### src/rtl/iir_pkg.sv
// Shared register map, coefficient defaults and FSM encoding for the biquad core.
package iir_pkg;

  localparam logic [3:0] ADDR_B0      = 4'd0;
  localparam logic [3:0] ADDR_B1      = 4'd1;
  localparam logic [3:0] ADDR_B2      = 4'd2;
  localparam logic [3:0] ADDR_A1      = 4'd3;
  localparam logic [3:0] ADDR_A2      = 4'd4;
  localparam logic [3:0] ADDR_CTRL    = 4'd5;
  localparam logic [3:0] ADDR_SAMPLES = 4'd6;
  localparam logic [3:0] ADDR_SATS    = 4'd7;
  localparam logic [3:0] ADDR_DROPS   = 4'd8;

  localparam int CTRL_CLEAR_BIT  = 0;
  localparam int CTRL_BYPASS_BIT = 1;

  localparam int N_COEF = 5;
  localparam int DEF_B0 = 8275;
  localparam int DEF_B1 = -16383;
  localparam int DEF_B2 = 8275;
  localparam int DEF_A1 = -31035;
  localparam int DEF_A2 = 14969;

  typedef enum logic [2:0] {
    S_IDLE, S_MAC0, S_MAC1, S_MAC2, S_MAC3, S_MAC4, S_ROUND, S_OUT
  } state_t;

  function automatic int default_coef(int idx);
    case (idx)
      0:       return DEF_B0;
      1:       return DEF_B1;
      2:       return DEF_B2;
      3:       return DEF_A1;
      default: return DEF_A2;
    endcase
  endfunction

  function automatic int ch_width(int n);
    return (n > 1) ? $clog2(n) : 1;
  endfunction

endpackage

### src/rtl/iir_biquad_if.sv
// Stream-in, stream-out and register-slave signals of the biquad core.
interface iir_biquad_if #(
  parameter int DATA_W = 32,
  parameter int CH_W   = 1
);
  logic                     in_valid;
  logic                     in_ready;
  logic signed [DATA_W-1:0] in_data;
  logic [CH_W-1:0]          in_ch;
  logic                     out_valid;
  logic                     out_ready;
  logic signed [DATA_W-1:0] out_data;
  logic [CH_W-1:0]          out_ch;
  logic                     out_sat;
  logic                     slave_write;
  logic                     slave_read;
  logic [3:0]               slave_address;
  logic [31:0]              slave_writedata;
  logic [31:0]              slave_readdata;

  modport master (
    output in_valid, in_data, in_ch, out_ready,
           slave_write, slave_read, slave_address, slave_writedata,
    input  in_ready, out_valid, out_data, out_ch, out_sat, slave_readdata
  );

  modport slave (
    input  in_valid, in_data, in_ch, out_ready,
           slave_write, slave_read, slave_address, slave_writedata,
    output in_ready, out_valid, out_data, out_ch, out_sat, slave_readdata
  );
endinterface

### src/rtl/iir_round_sat.sv
// Round-half-up, arithmetic shift by FRAC_BITS and clamp to signed DATA_W.
module iir_round_sat #(
  parameter int ACC_W     = 51,
  parameter int DATA_W    = 32,
  parameter int FRAC_BITS = 14
) (
  input  logic signed [ACC_W-1:0]  i_acc,
  output logic signed [DATA_W-1:0] o_y,
  output logic                     o_sat
);
  // One guard bit so adding the rounding constant can never wrap.
  localparam int SUM_W = ACC_W + 1;
  localparam logic signed [SUM_W-1:0] HALF  = SUM_W'(1) << (FRAC_BITS - 1);
  localparam logic signed [SUM_W-1:0] Y_MAX = {{(SUM_W-DATA_W+1){1'b0}}, {(DATA_W-1){1'b1}}};
  localparam logic signed [SUM_W-1:0] Y_MIN = {{(SUM_W-DATA_W+1){1'b1}}, {(DATA_W-1){1'b0}}};

  logic signed [SUM_W-1:0] w_sum;
  logic signed [SUM_W-1:0] w_shift;

  assign w_sum   = {i_acc[ACC_W-1], i_acc} + HALF;
  assign w_shift = w_sum >>> FRAC_BITS;

  always_comb begin
    o_y   = w_shift[DATA_W-1:0];
    o_sat = 1'b0;
    if (w_shift > Y_MAX) begin
      o_y   = Y_MAX[DATA_W-1:0];
      o_sat = 1'b1;
    end else if (w_shift < Y_MIN) begin
      o_y   = Y_MIN[DATA_W-1:0];
      o_sat = 1'b1;
    end
  end
endmodule

### src/rtl/iir_biquad_core.sv
// Time-multiplexed direct-form-I biquad: one shared multiplier, per-channel history,
// result 7 cycles after accept and held until out_ready; input stalls while busy.
module iir_biquad_core
  import iir_pkg::*;
#(
  parameter int DATA_W    = 32,
  parameter int COEF_W    = 16,
  parameter int FRAC_BITS = 14,
  parameter int NUM_CH    = 2,
  parameter int ACC_W     = DATA_W + COEF_W + 3
) (
  input  logic         clk,
  input  logic         reset,
  iir_biquad_if.slave  bus,
  output logic         o_busy
);
  localparam int CH_W   = ch_width(NUM_CH);
  localparam int PROD_W = DATA_W + COEF_W;

  state_t                   r_state, w_next;
  logic signed [COEF_W-1:0] r_coef [N_COEF];
  logic signed [COEF_W-1:0] r_snap [N_COEF];
  logic                     r_bypass, r_snap_bypass, r_clear_pending;
  logic signed [DATA_W-1:0] r_x1 [NUM_CH];
  logic signed [DATA_W-1:0] r_x2 [NUM_CH];
  logic signed [DATA_W-1:0] r_y1 [NUM_CH];
  logic signed [DATA_W-1:0] r_y2 [NUM_CH];
  logic signed [DATA_W-1:0] r_x;
  logic [CH_W-1:0]          r_ch;
  logic signed [ACC_W-1:0]  r_acc;
  logic signed [DATA_W-1:0] r_out_data;
  logic [CH_W-1:0]          r_out_ch;
  logic                     r_out_sat;
  logic [31:0]              r_sample_cnt, r_sat_cnt, r_drop_cnt, r_readdata;

  logic                     w_accept, w_drop, w_clear_now;
  logic signed [DATA_W-1:0] w_op_x;
  logic signed [COEF_W-1:0] w_op_c;
  logic signed [PROD_W-1:0] w_prod;
  logic signed [ACC_W-1:0]  w_prod_ext;
  logic signed [DATA_W-1:0] w_y;
  logic                     w_sat;
  logic [31:0]              w_rdata;
  logic                     w_unused;

  assign bus.in_ready   = !reset && (r_state == S_IDLE) && !r_clear_pending;
  assign bus.out_valid  = (r_state == S_OUT);
  assign bus.out_data   = r_out_data;
  assign bus.out_ch     = r_out_ch;
  assign bus.out_sat    = r_out_sat;
  assign bus.slave_readdata = r_readdata;
  assign o_busy         = (r_state != S_IDLE);

  assign w_accept    = bus.in_valid && bus.in_ready;
  assign w_drop      = w_accept && (int'(bus.in_ch) >= NUM_CH);
  assign w_clear_now = (r_state == S_IDLE) && r_clear_pending;
  assign w_prod      = PROD_W'(w_op_x) * PROD_W'(w_op_c);
  assign w_prod_ext  = ACC_W'(w_prod);
  assign w_unused    = ^bus.slave_writedata[31:COEF_W];

  always_comb begin
    w_next = r_state;
    w_op_x = r_x;
    w_op_c = r_snap[0];
    unique case (r_state)
      S_IDLE:  if (w_accept && !w_drop) w_next = S_MAC0;
      S_MAC0:  w_next = S_MAC1;
      S_MAC1:  begin w_next = S_MAC2; w_op_x = r_x1[r_ch]; w_op_c = r_snap[1]; end
      S_MAC2:  begin w_next = S_MAC3; w_op_x = r_x2[r_ch]; w_op_c = r_snap[2]; end
      S_MAC3:  begin w_next = S_MAC4; w_op_x = r_y1[r_ch]; w_op_c = r_snap[3]; end
      S_MAC4:  begin w_next = S_ROUND; w_op_x = r_y2[r_ch]; w_op_c = r_snap[4]; end
      S_ROUND: w_next = S_OUT;
      S_OUT:   if (bus.out_ready) w_next = S_IDLE;
      default: w_next = S_IDLE;
    endcase
  end

  always_comb begin
    w_rdata = '0;
    case (bus.slave_address)
      ADDR_B0, ADDR_B1, ADDR_B2, ADDR_A1, ADDR_A2:
                    w_rdata = 32'(r_coef[bus.slave_address[2:0]]);
      ADDR_CTRL:    w_rdata = {30'd0, r_bypass, r_clear_pending};
      ADDR_SAMPLES: w_rdata = r_sample_cnt;
      ADDR_SATS:    w_rdata = r_sat_cnt;
      ADDR_DROPS:   w_rdata = r_drop_cnt;
      default:      w_rdata = '0;
    endcase
  end

  iir_round_sat #(.ACC_W(ACC_W), .DATA_W(DATA_W), .FRAC_BITS(FRAC_BITS)) u_round (
    .i_acc (r_acc),
    .o_y   (w_y),
    .o_sat (w_sat)
  );

  always_ff @(posedge clk) begin
    if (reset) begin
      r_state         <= S_IDLE;
      r_bypass        <= 1'b0;
      r_snap_bypass   <= 1'b0;
      r_clear_pending <= 1'b0;
      r_x             <= '0;
      r_ch            <= '0;
      r_acc           <= '0;
      r_out_data      <= '0;
      r_out_ch        <= '0;
      r_out_sat       <= 1'b0;
      r_sample_cnt    <= '0;
      r_sat_cnt       <= '0;
      r_drop_cnt      <= '0;
      r_readdata      <= '0;
      for (int i = 0; i < N_COEF; i++) begin
        r_coef[i] <= COEF_W'(default_coef(i));
        r_snap[i] <= COEF_W'(default_coef(i));
      end
      for (int c = 0; c < NUM_CH; c++) begin
        r_x1[c] <= '0; r_x2[c] <= '0; r_y1[c] <= '0; r_y2[c] <= '0;
      end
    end else begin
      r_state <= w_next;
      if (w_clear_now) begin
        r_clear_pending <= 1'b0;
        for (int c = 0; c < NUM_CH; c++) begin
          r_x1[c] <= '0; r_x2[c] <= '0; r_y1[c] <= '0; r_y2[c] <= '0;
        end
      end
      if (w_drop) begin
        r_drop_cnt <= r_drop_cnt + 32'd1;
      end else if (w_accept) begin
        // The snapshot isolates the in-flight sample from later register writes.
        r_x           <= bus.in_data;
        r_ch          <= bus.in_ch;
        r_snap        <= r_coef;
        r_snap_bypass <= r_bypass;
      end
      case (r_state)
        S_MAC0:         r_acc <= w_prod_ext;
        S_MAC1, S_MAC2: r_acc <= r_acc + w_prod_ext;
        S_MAC3, S_MAC4: r_acc <= r_acc - w_prod_ext;
        S_ROUND: begin
          r_out_ch     <= r_ch;
          r_sample_cnt <= r_sample_cnt + 32'd1;
          if (r_snap_bypass) begin
            r_out_data <= r_x;
            r_out_sat  <= 1'b0;
          end else begin
            r_out_data <= w_y;
            r_out_sat  <= w_sat;
            if (w_sat) r_sat_cnt <= r_sat_cnt + 32'd1;
            r_x2[r_ch] <= r_x1[r_ch];
            r_x1[r_ch] <= r_x;
            r_y2[r_ch] <= r_y1[r_ch];
            r_y1[r_ch] <= w_y;
          end
        end
        default: ;
      endcase
      // A new clear request placed after the apply so it is never lost.
      if (bus.slave_write) begin
        if (bus.slave_address <= ADDR_A2) begin
          r_coef[bus.slave_address[2:0]] <= bus.slave_writedata[COEF_W-1:0];
        end else if (bus.slave_address == ADDR_CTRL) begin
          r_bypass <= bus.slave_writedata[CTRL_BYPASS_BIT];
          if (bus.slave_writedata[CTRL_CLEAR_BIT]) r_clear_pending <= 1'b1;
        end
      end
      if (bus.slave_read) r_readdata <= w_rdata;
    end
  end
endmodule
### src/flat_wrapper.sv
// flat-port wrapper written by rule: the top's interface ports become plain ports
module iir_biquad_core_flat import iir_pkg::*;
#(
  parameter int DATA_W    = 32,
  parameter int COEF_W    = 16,
  parameter int FRAC_BITS = 14,
  parameter int NUM_CH    = 2,
  parameter int ACC_W     = DATA_W + COEF_W + 3
)
  (clk, reset, o_busy, bus_in_valid, bus_in_data, bus_in_ch, bus_out_ready, bus_slave_write, bus_slave_read, bus_slave_address, bus_slave_writedata, bus_in_ready, bus_out_valid, bus_out_data, bus_out_ch, bus_out_sat, bus_slave_readdata);
  iir_biquad_if #(.DATA_W(DATA_W)) bus_i ();
  input  logic clk;
  input  logic reset;
  output logic o_busy;
  input wire logic [$bits(bus_i.in_valid)-1:0] bus_in_valid;
  input wire logic [$bits(bus_i.in_data)-1:0] bus_in_data;
  input wire logic [$bits(bus_i.in_ch)-1:0] bus_in_ch;
  input wire logic [$bits(bus_i.out_ready)-1:0] bus_out_ready;
  input wire logic [$bits(bus_i.slave_write)-1:0] bus_slave_write;
  input wire logic [$bits(bus_i.slave_read)-1:0] bus_slave_read;
  input wire logic [$bits(bus_i.slave_address)-1:0] bus_slave_address;
  input wire logic [$bits(bus_i.slave_writedata)-1:0] bus_slave_writedata;
  output wire logic [$bits(bus_i.in_ready)-1:0] bus_in_ready;
  output wire logic [$bits(bus_i.out_valid)-1:0] bus_out_valid;
  output wire logic [$bits(bus_i.out_data)-1:0] bus_out_data;
  output wire logic [$bits(bus_i.out_ch)-1:0] bus_out_ch;
  output wire logic [$bits(bus_i.out_sat)-1:0] bus_out_sat;
  output wire logic [$bits(bus_i.slave_readdata)-1:0] bus_slave_readdata;
  assign bus_i.in_valid = bus_in_valid;
  assign bus_i.in_data = bus_in_data;
  assign bus_i.in_ch = bus_in_ch;
  assign bus_i.out_ready = bus_out_ready;
  assign bus_i.slave_write = bus_slave_write;
  assign bus_i.slave_read = bus_slave_read;
  assign bus_i.slave_address = bus_slave_address;
  assign bus_i.slave_writedata = bus_slave_writedata;
  assign bus_in_ready = bus_i.in_ready;
  assign bus_out_valid = bus_i.out_valid;
  assign bus_out_data = bus_i.out_data;
  assign bus_out_ch = bus_i.out_ch;
  assign bus_out_sat = bus_i.out_sat;
  assign bus_slave_readdata = bus_i.slave_readdata;
  iir_biquad_core #(.DATA_W(DATA_W), .COEF_W(COEF_W), .FRAC_BITS(FRAC_BITS), .NUM_CH(NUM_CH), .ACC_W(ACC_W)) u_core (.clk(clk), .reset(reset), .bus(bus_i), .o_busy(o_busy));
endmodule
### config.mk
export PLATFORM = asap7
export DESIGN_NAME = iir_biquad_core_flat
export DESIGN_NICKNAME = d
export VERILOG_FILES = /design/src/rtl/iir_pkg.sv /design/src/rtl/iir_biquad_if.sv /design/src/rtl/iir_round_sat.sv /design/src/rtl/iir_biquad_core.sv /design/src/flat_wrapper.sv
export SDC_FILE = /design/constraint.sdc
export NUM_CORES = 2
export LEC_CHECK = 0
export BUFFER_PORTS_ARGS = -buffer_cell BUFx2_ASAP7_75t_R
export CAP_MARGIN = 20
export CORE_UTILIZATION = 46
export CORNER = TC
export CTS_CLUSTER_SIZE = 12
export DETAILED_ROUTE_END_ITERATION = 12
export PLACE_DENSITY = 0.62
export SETUP_SLACK_MARGIN = 20.0
export SLEW_MARGIN = 20
export SYNTH_ARGS = -nofsm -noshare
export SYNTH_HDL_FRONTEND = slang
export SYNTH_SLANG_ARGS = --single-unit
### constraint.sdc
# times in ps, capacitances in fF
create_clock -name clk -period 1700 [get_ports clk]
set_input_delay 340 -clock clk [delete_from_list [all_inputs] [get_ports clk]]
set_output_delay 340 -clock clk [all_outputs]
set_load 5 [all_outputs]
* Word level (Yosys, flattened, before mapping) *
Memories as Yosys holds them, arrays and structs flattened. A register that Yosys moved wholly into a read port is not among the register bits.
Index checks and enable logic that the tools add are counted.
W data, S select, Z words.

word-level totals
  register bits = 380
  latch bits = 0
  memory bits (writable) = 256
  bits in read-only memories = 0
  output and inout port bits = 69
  word-level logic and storage cells = 148
  memories kept = 4

memory list
  memory       depth  width  rd ports  clocked after Yosys merged registers in  wr ports  line                   RTL
  u_core.r_x1  2      32     1         1                                        2         iir_biquad_core.sv:24  logic signed [DATA_W-1:0] r_x1 [NUM_CH];
  u_core.r_x2  2      32     1         1                                        2         iir_biquad_core.sv:25  logic signed [DATA_W-1:0] r_x2 [NUM_CH];
  u_core.r_y1  2      32     1         1                                        2         iir_biquad_core.sv:26  logic signed [DATA_W-1:0] r_y1 [NUM_CH];
  u_core.r_y2  2      32     1         1                                        2         iir_biquad_core.sv:27  logic signed [DATA_W-1:0] r_y2 [NUM_CH];

cells by class
  $add $sub $neg = 5
  multipliers = 1
  div/mod/pow operators = 0
  $lt $le $gt $ge = 5
  eq/ne operators = 16
  shift operators = 0
  multiplexer cells = 61
  bitwise gates (word level) = 11
  reduce and logical (&&, ||, !) cells = 22

operators with widths
  cell                      number
  $mux W32                  15
  $pmux W32 S4              2
  $pmux W51 S3              1
  $reduce_or A32 Y1         4
  $bwmux W80                1
  $add A32 B1 Y32 const B   2
  $pmux W16 S4              1
  $add A51 B15 Y52 const B  1
  $add A51 B48 Y51          1
  $sub A51 B48 Y51          1
  $bmux W16 S3              1
  $demux W16 S3             1
  $mul A32 B16 Y48          1
  $mux W16                  3
  $gt A38 B32 Y1 const B    1
  $lt A38 B32 Y1 const B    1
  $mux W1                   33
  $pmux W3 S8               1
  $eq A4 B3 Y1 const B      4
  $eq A3 B3 Y1 const B      4
  $eq A4 B2 Y1 const B      2
  $or A1 B1 Y1              8
  $eq A3 B2 Y1 const B      2
  $mux W3                   2
  other kinds (18)          28

* Logic depth before layout (Yosys ltp) *
  depth after elaboration = 7
  gate-level depth with buffers = 48

* Hierarchy *
From an unflattened synthesis, not the netlist that was laid out.

unflattened totals
  cell total of the unflattened synthesis = 6,516
  area total of the unflattened synthesis = 795.149 um^2

modules (own cells, without submodules)
  module           instances  cells each  area an instance (um^2)  sequential area each (um^2)
  iir_biquad_core  1          6,363       777.041                  185.749
  iir_round_sat    1          153         18.108                   0.000

* Least setup slack after synthesis *
OpenSTA, ideal clock, no wires.

  path type = register to register
  start = reg u_core.r_state[2]
  end = reg u_core.r_acc[46]
  arrival = 1,615.4 ps
  data required time = 1,693.2 ps
  slack = 77.8 ps
  stages on the path, launching flop included = 47
  cells stage by stage = DFFHQNx1 -> BUFx2 -> INVx1 -> NAND2x1 -> BUFx2 -> BUFx2 -> BUFx2 -> BUFx2 -> BUFx2 -> BUFx2 -> OA22x2 -> OA211x2 -> AO21x1 -> BUFx2 -> BUFx2 -> NOR2x1 -> FAx1 -> INVx1 -> [11 not listed] -> OA222x2 -> OA21x2 -> NOR2x1 -> XOR2x2 -> OR5x1 -> OR5x1 -> OR4x1 -> NOR2x1 -> NAND2x1 -> OR5x1 -> AND4x1 -> OR3x1 -> OR4x1 -> OA221x2 -> OAI21x1 -> AO21x1 -> XNOR2x2 -> OA211x2

on the way
  longest elaborated chain between the ends = 5

RTL lines
  element                                                      line                                            RTL
  start, declared                                              iir_biquad_core.sv:20                           state_t r_state, w_next;
  start signal, assigned                                       iir_biquad_core.sv:121                          r_state <= w_next;
  $eq A3 B3 Y1 / $eq A3 B2 Y1 (equally long branches)          iir_biquad_core.sv:65, iir_biquad_core.sv:137
  $pmux W32 S4 / $pmux W16 S4 (equally long branches)          iir_biquad_core.sv:65                           unique case (r_state)
  $mul A32 B16 Y48                                             iir_biquad_core.sv:57                           assign w_prod = PROD_W'(w_op_x) * PROD_W'(w_op_c);
  $sub A51 B48 Y51 / $add A51 B48 Y51 (equally long branches)  iir_biquad_core.sv:140, iir_biquad_core.sv:139
  $pmux W51 S3                                                 iir_biquad_core.sv:137                          case (r_state)
  end signal, assigned                                         iir_biquad_core.sv:138                          S_MAC0: r_acc <= w_prod_ext;
  end signal, assigned                                         iir_biquad_core.sv:139                          S_MAC1, S_MAC2: r_acc <= r_acc + w_prod_ext;
  end signal, assigned                                         iir_biquad_core.sv:140                          S_MAC3, S_MAC4: r_acc <= r_acc - w_prod_ext;
  end, declared                                                iir_biquad_core.sv:30                           logic signed [ACC_W-1:0] r_acc;

Several ways; a longest one is shown, not always the timed one.
A chain may end at the register's enable or synchronous reset.

==> flow_metrics.py <==
metrics = {
    "run_status": {
        "outcome": "complete, no violations",
    },
    "routing": {
        "initialDrtViolationCount": 1511,
        "avgRoutedWirePerCell_um": 2.93,
        "ant_nets": 0,
        "drc_errors": 0,
        "wl_um": 18900,
        "wl_m3_um": 9190,
        "wl_m2_um": 7470,
        "vias": 53800,
        "vias_per_cell": 8.35,
        "wl_m4_um": 1920,
        "dr.pass1.iters": 5,
    },
    "global_routing": {
        "grt_pass1_vias": 48300,
        "overflow": 0,
        "grt_max_degree": 124,
        "grt.total_usage": 0.121,
        "grt_pass1_wl_um": 28300,
    },
    "cts": {
        "htreeDepth": 2,
        "cts_root_buf": "BUFx8",
        "clk_path_buf_depth": 3,
        "clock_latency_ps": 115,
        "cts_tree": "done",
        "clkTransAtPathRegs_ps": 13,
        "numClockSinks": 637,
        "postCtsHoldBufs": 0,
        "cts_made_buffers": 59,
    },
    "critical_path": {
        "worst_setup_path_end_kind": "flip-flop",
        "critPathMaxFanout": 96,
        "crit_type": "flip-flop to flip-flop",
        "worst_ep_required_time_ps": 1795,
        "cp.arrival_ps": 1762,
        "cpMaxStageDelayCell": "FAx1",
        "cp_common_cell": "FAx1",
        "max_stage_delay_ps": 81,
        "critPathLaunchType": "flip-flop",
    },
    "final_layout": {
        "drive_above_1_share": 0.347,
        "final_nets": 6582,
        "area_growth_pct": 3.11,
        "fin_area_um2": 788,
        "antenna_cells": 0,
        "final_cell_mix": "INVx1, DFFHQNx1, FAx1",
        "layout_commonest_cell": "INVx1",
    },
    "placed_design": {
        "dp_slack_ps": 54.8,
        "hpwl_um": 13900,
        "port_buffers": 127,
        "finalWeightedCongestion": 0.595,
        "dpl-instance-area_um2": 763,
    },
    "die": {
        "die_area_mm2": 0.00183,
        "io_pins": 144,
        "rows": 150,
        "die_h_um": 42.8,
        "core_area_mm2": 0.00165,
        "initial_core_util": 0.463,
        "chipWidth_um": 42.8,
    },
    "sta": {
        "rsz0062_at_grt": "true",
        "final_hold_viol_count": 0,
        "setup_tns_ps": 0,
        "skew_ps": 15.4,
        "slew_headroom": 0.214,
        "timing.final.crit_share": 0.980,
        "setup_ws_ps": 33.5,
        "setup_viol_count_final": 0,
        "slew_violations": 0,
        "fmax_mhz": 600,
        "worst_pin_slew_ps": 252,
        "post-route-min-period_ps": 1666,
    },
    "run": {
        "maxCapViolCount": 0,
    },
    "synthesis": {
        "synth_area_um2": 764,
        "ys_ff_latch": 637,
        "syn_nets": 6701,
        "post_synth_num_cell_types": 41,
        "yosys_warnings": 1,
        "async_flop_share": 0,
        "syn_area_per_cell_um2": 0.124,
        "netlist_instances": 6168,
        "yosys-top-cells-area": "DFFHQNx1, FAx1, XNOR2x2",
        "yosys.area.top_type": "DFFHQNx1",
        "synthFlopType": "DFFHQNx1",
        "seq_area_frac_synth": 0.243,
        "synth_top_area_share": 0.243,
    },
    "hold_path": {
        "hold_path.class": "flip-flop to flip-flop",
    },
}
==> final timing paths <==
check	from	to	slack [ps]	cells after the start
setup / recovery	flip-flop	u_core.r_acc[46]$_SDFFE_PP0P_	34	37
setup reg to reg	flip-flop	u_core.r_acc[46]$_SDFFE_PP0P_	34	37
hold / removal	u_core.r_y1[0][21]$_SDFFCE_PN0P_	u_core.r_y1[0][21]$_SDFFCE_PN0P_	52	1
hold reg to reg	u_core.r_y1[0][21]$_SDFFCE_PN0P_	u_core.r_y1[0][21]$_SDFFCE_PN0P_	52	1
==> what timing repair did <==
item,4_1_cts,5_1_grt
setup endpoints to repair,0,10
endpoints found under the hold margin,0,0
setup buffers,0,14
gates resized for setup,0,2
==> cells by family after synthesis <==
logic type / Yosys count / share of synthesized area
and+or+nand+nor: 1732 / 0.202
adders and majority gates: 555 / 0.139
buffers and inverters: 1390 / 0.0965
xor gates and xnor gates: 392 / 0.0823
AOI/OAI and AO/OA: 1462 / 0.237
DFF: 637 / 0.243
==> cells in the mapped netlist, drive strengths merged (47+ instances only) <==
cell type / number
OA22: 66
XOR2: 132
INV: 949
OR4: 52
AND3: 140
BUF: 441
NAND2: 315
OR3: 148
FA: 458
AO21: 325
XNOR2: 260
AND2: 436
NOR2: 287
OAI21: 87
OA222: 47
MAJ: 97
OA21: 152
OR2: 280
AOI211: 74
OAI22: 272
AOI21: 83
OA211: 247
DFFHQN: 637
==> layer usage <==
metal,global-route usage,share of wire
M2,0.302,0.40
M6,0,0
M3,0.244,0.49
M7,0,0
M4,0.0285,0.10
M5,0.0139,0.015
==> through the flow <==
| step | hold slack (ps) | utilization | std cells |
|---|---|---|---|
| floorplan | 50.2 | - | 6168 |
| finish | 51.8 | 0.478 | 6442 |
| global placement | 51.4 | 0.463 | 6337 |
| global route | 52.8 | 0.478 | 6442 |
| CTS | 48.9 | 0.475 | 6419 |
| detailed placement | 51.7 | 0.463 | 6341 |
==> sequential cells by signal, indices dropped and copies added, names as in the netlist, named ones only <==
signal                     count
u_core.bus.out_data           32
u_core.r_clear_pending         1
u_core.r_x                    32
u_core.r_sat_cnt              32
u_core.r_ch                    1
u_core.r_bypass                1
u_core.r_x1                   64
u_core.bus.slave_readdata     32
u_core.bus.out_ch              1
u_core.r_sample_cnt           32
u_core.r_coef                 80
u_core.r_y1                   64
u_core.r_y2                   64
u_core.r_acc                  51
u_core.r_state                 3
u_core.r_snap                 80
u_core.r_x2                   64
u_core.r_snap_bypass           1
u_core.bus.out_sat             1
==> critical path: cells and delay by family (launching register included) <==
kind,cells,cell delay (ps)
AO/OA/AOI/OAI,11,380
XOR/XNOR,3,124
adder cells (fa/ha/maj),5,278
AND/OR/NAND/NOR,14,601
flip-flops,1,74
buffers and inverters,4,98
==> cell type report <==
type / count / area (um^2)
clock buffers: 75 / 19.4
clock inverters: 3 / 1.05
repair buffers: 261 / 24.4
well taps: 376 / 11.0
inverters: 949 / 41.6
multi-input cells: 4141 / 505
flip-flops and latches: 637 / 186
fillers: 8330 / 861
Power is left out: the tool's default activity adds up to more than one toggle a clock period on the data nets, which glitch-free logic cannot reach.
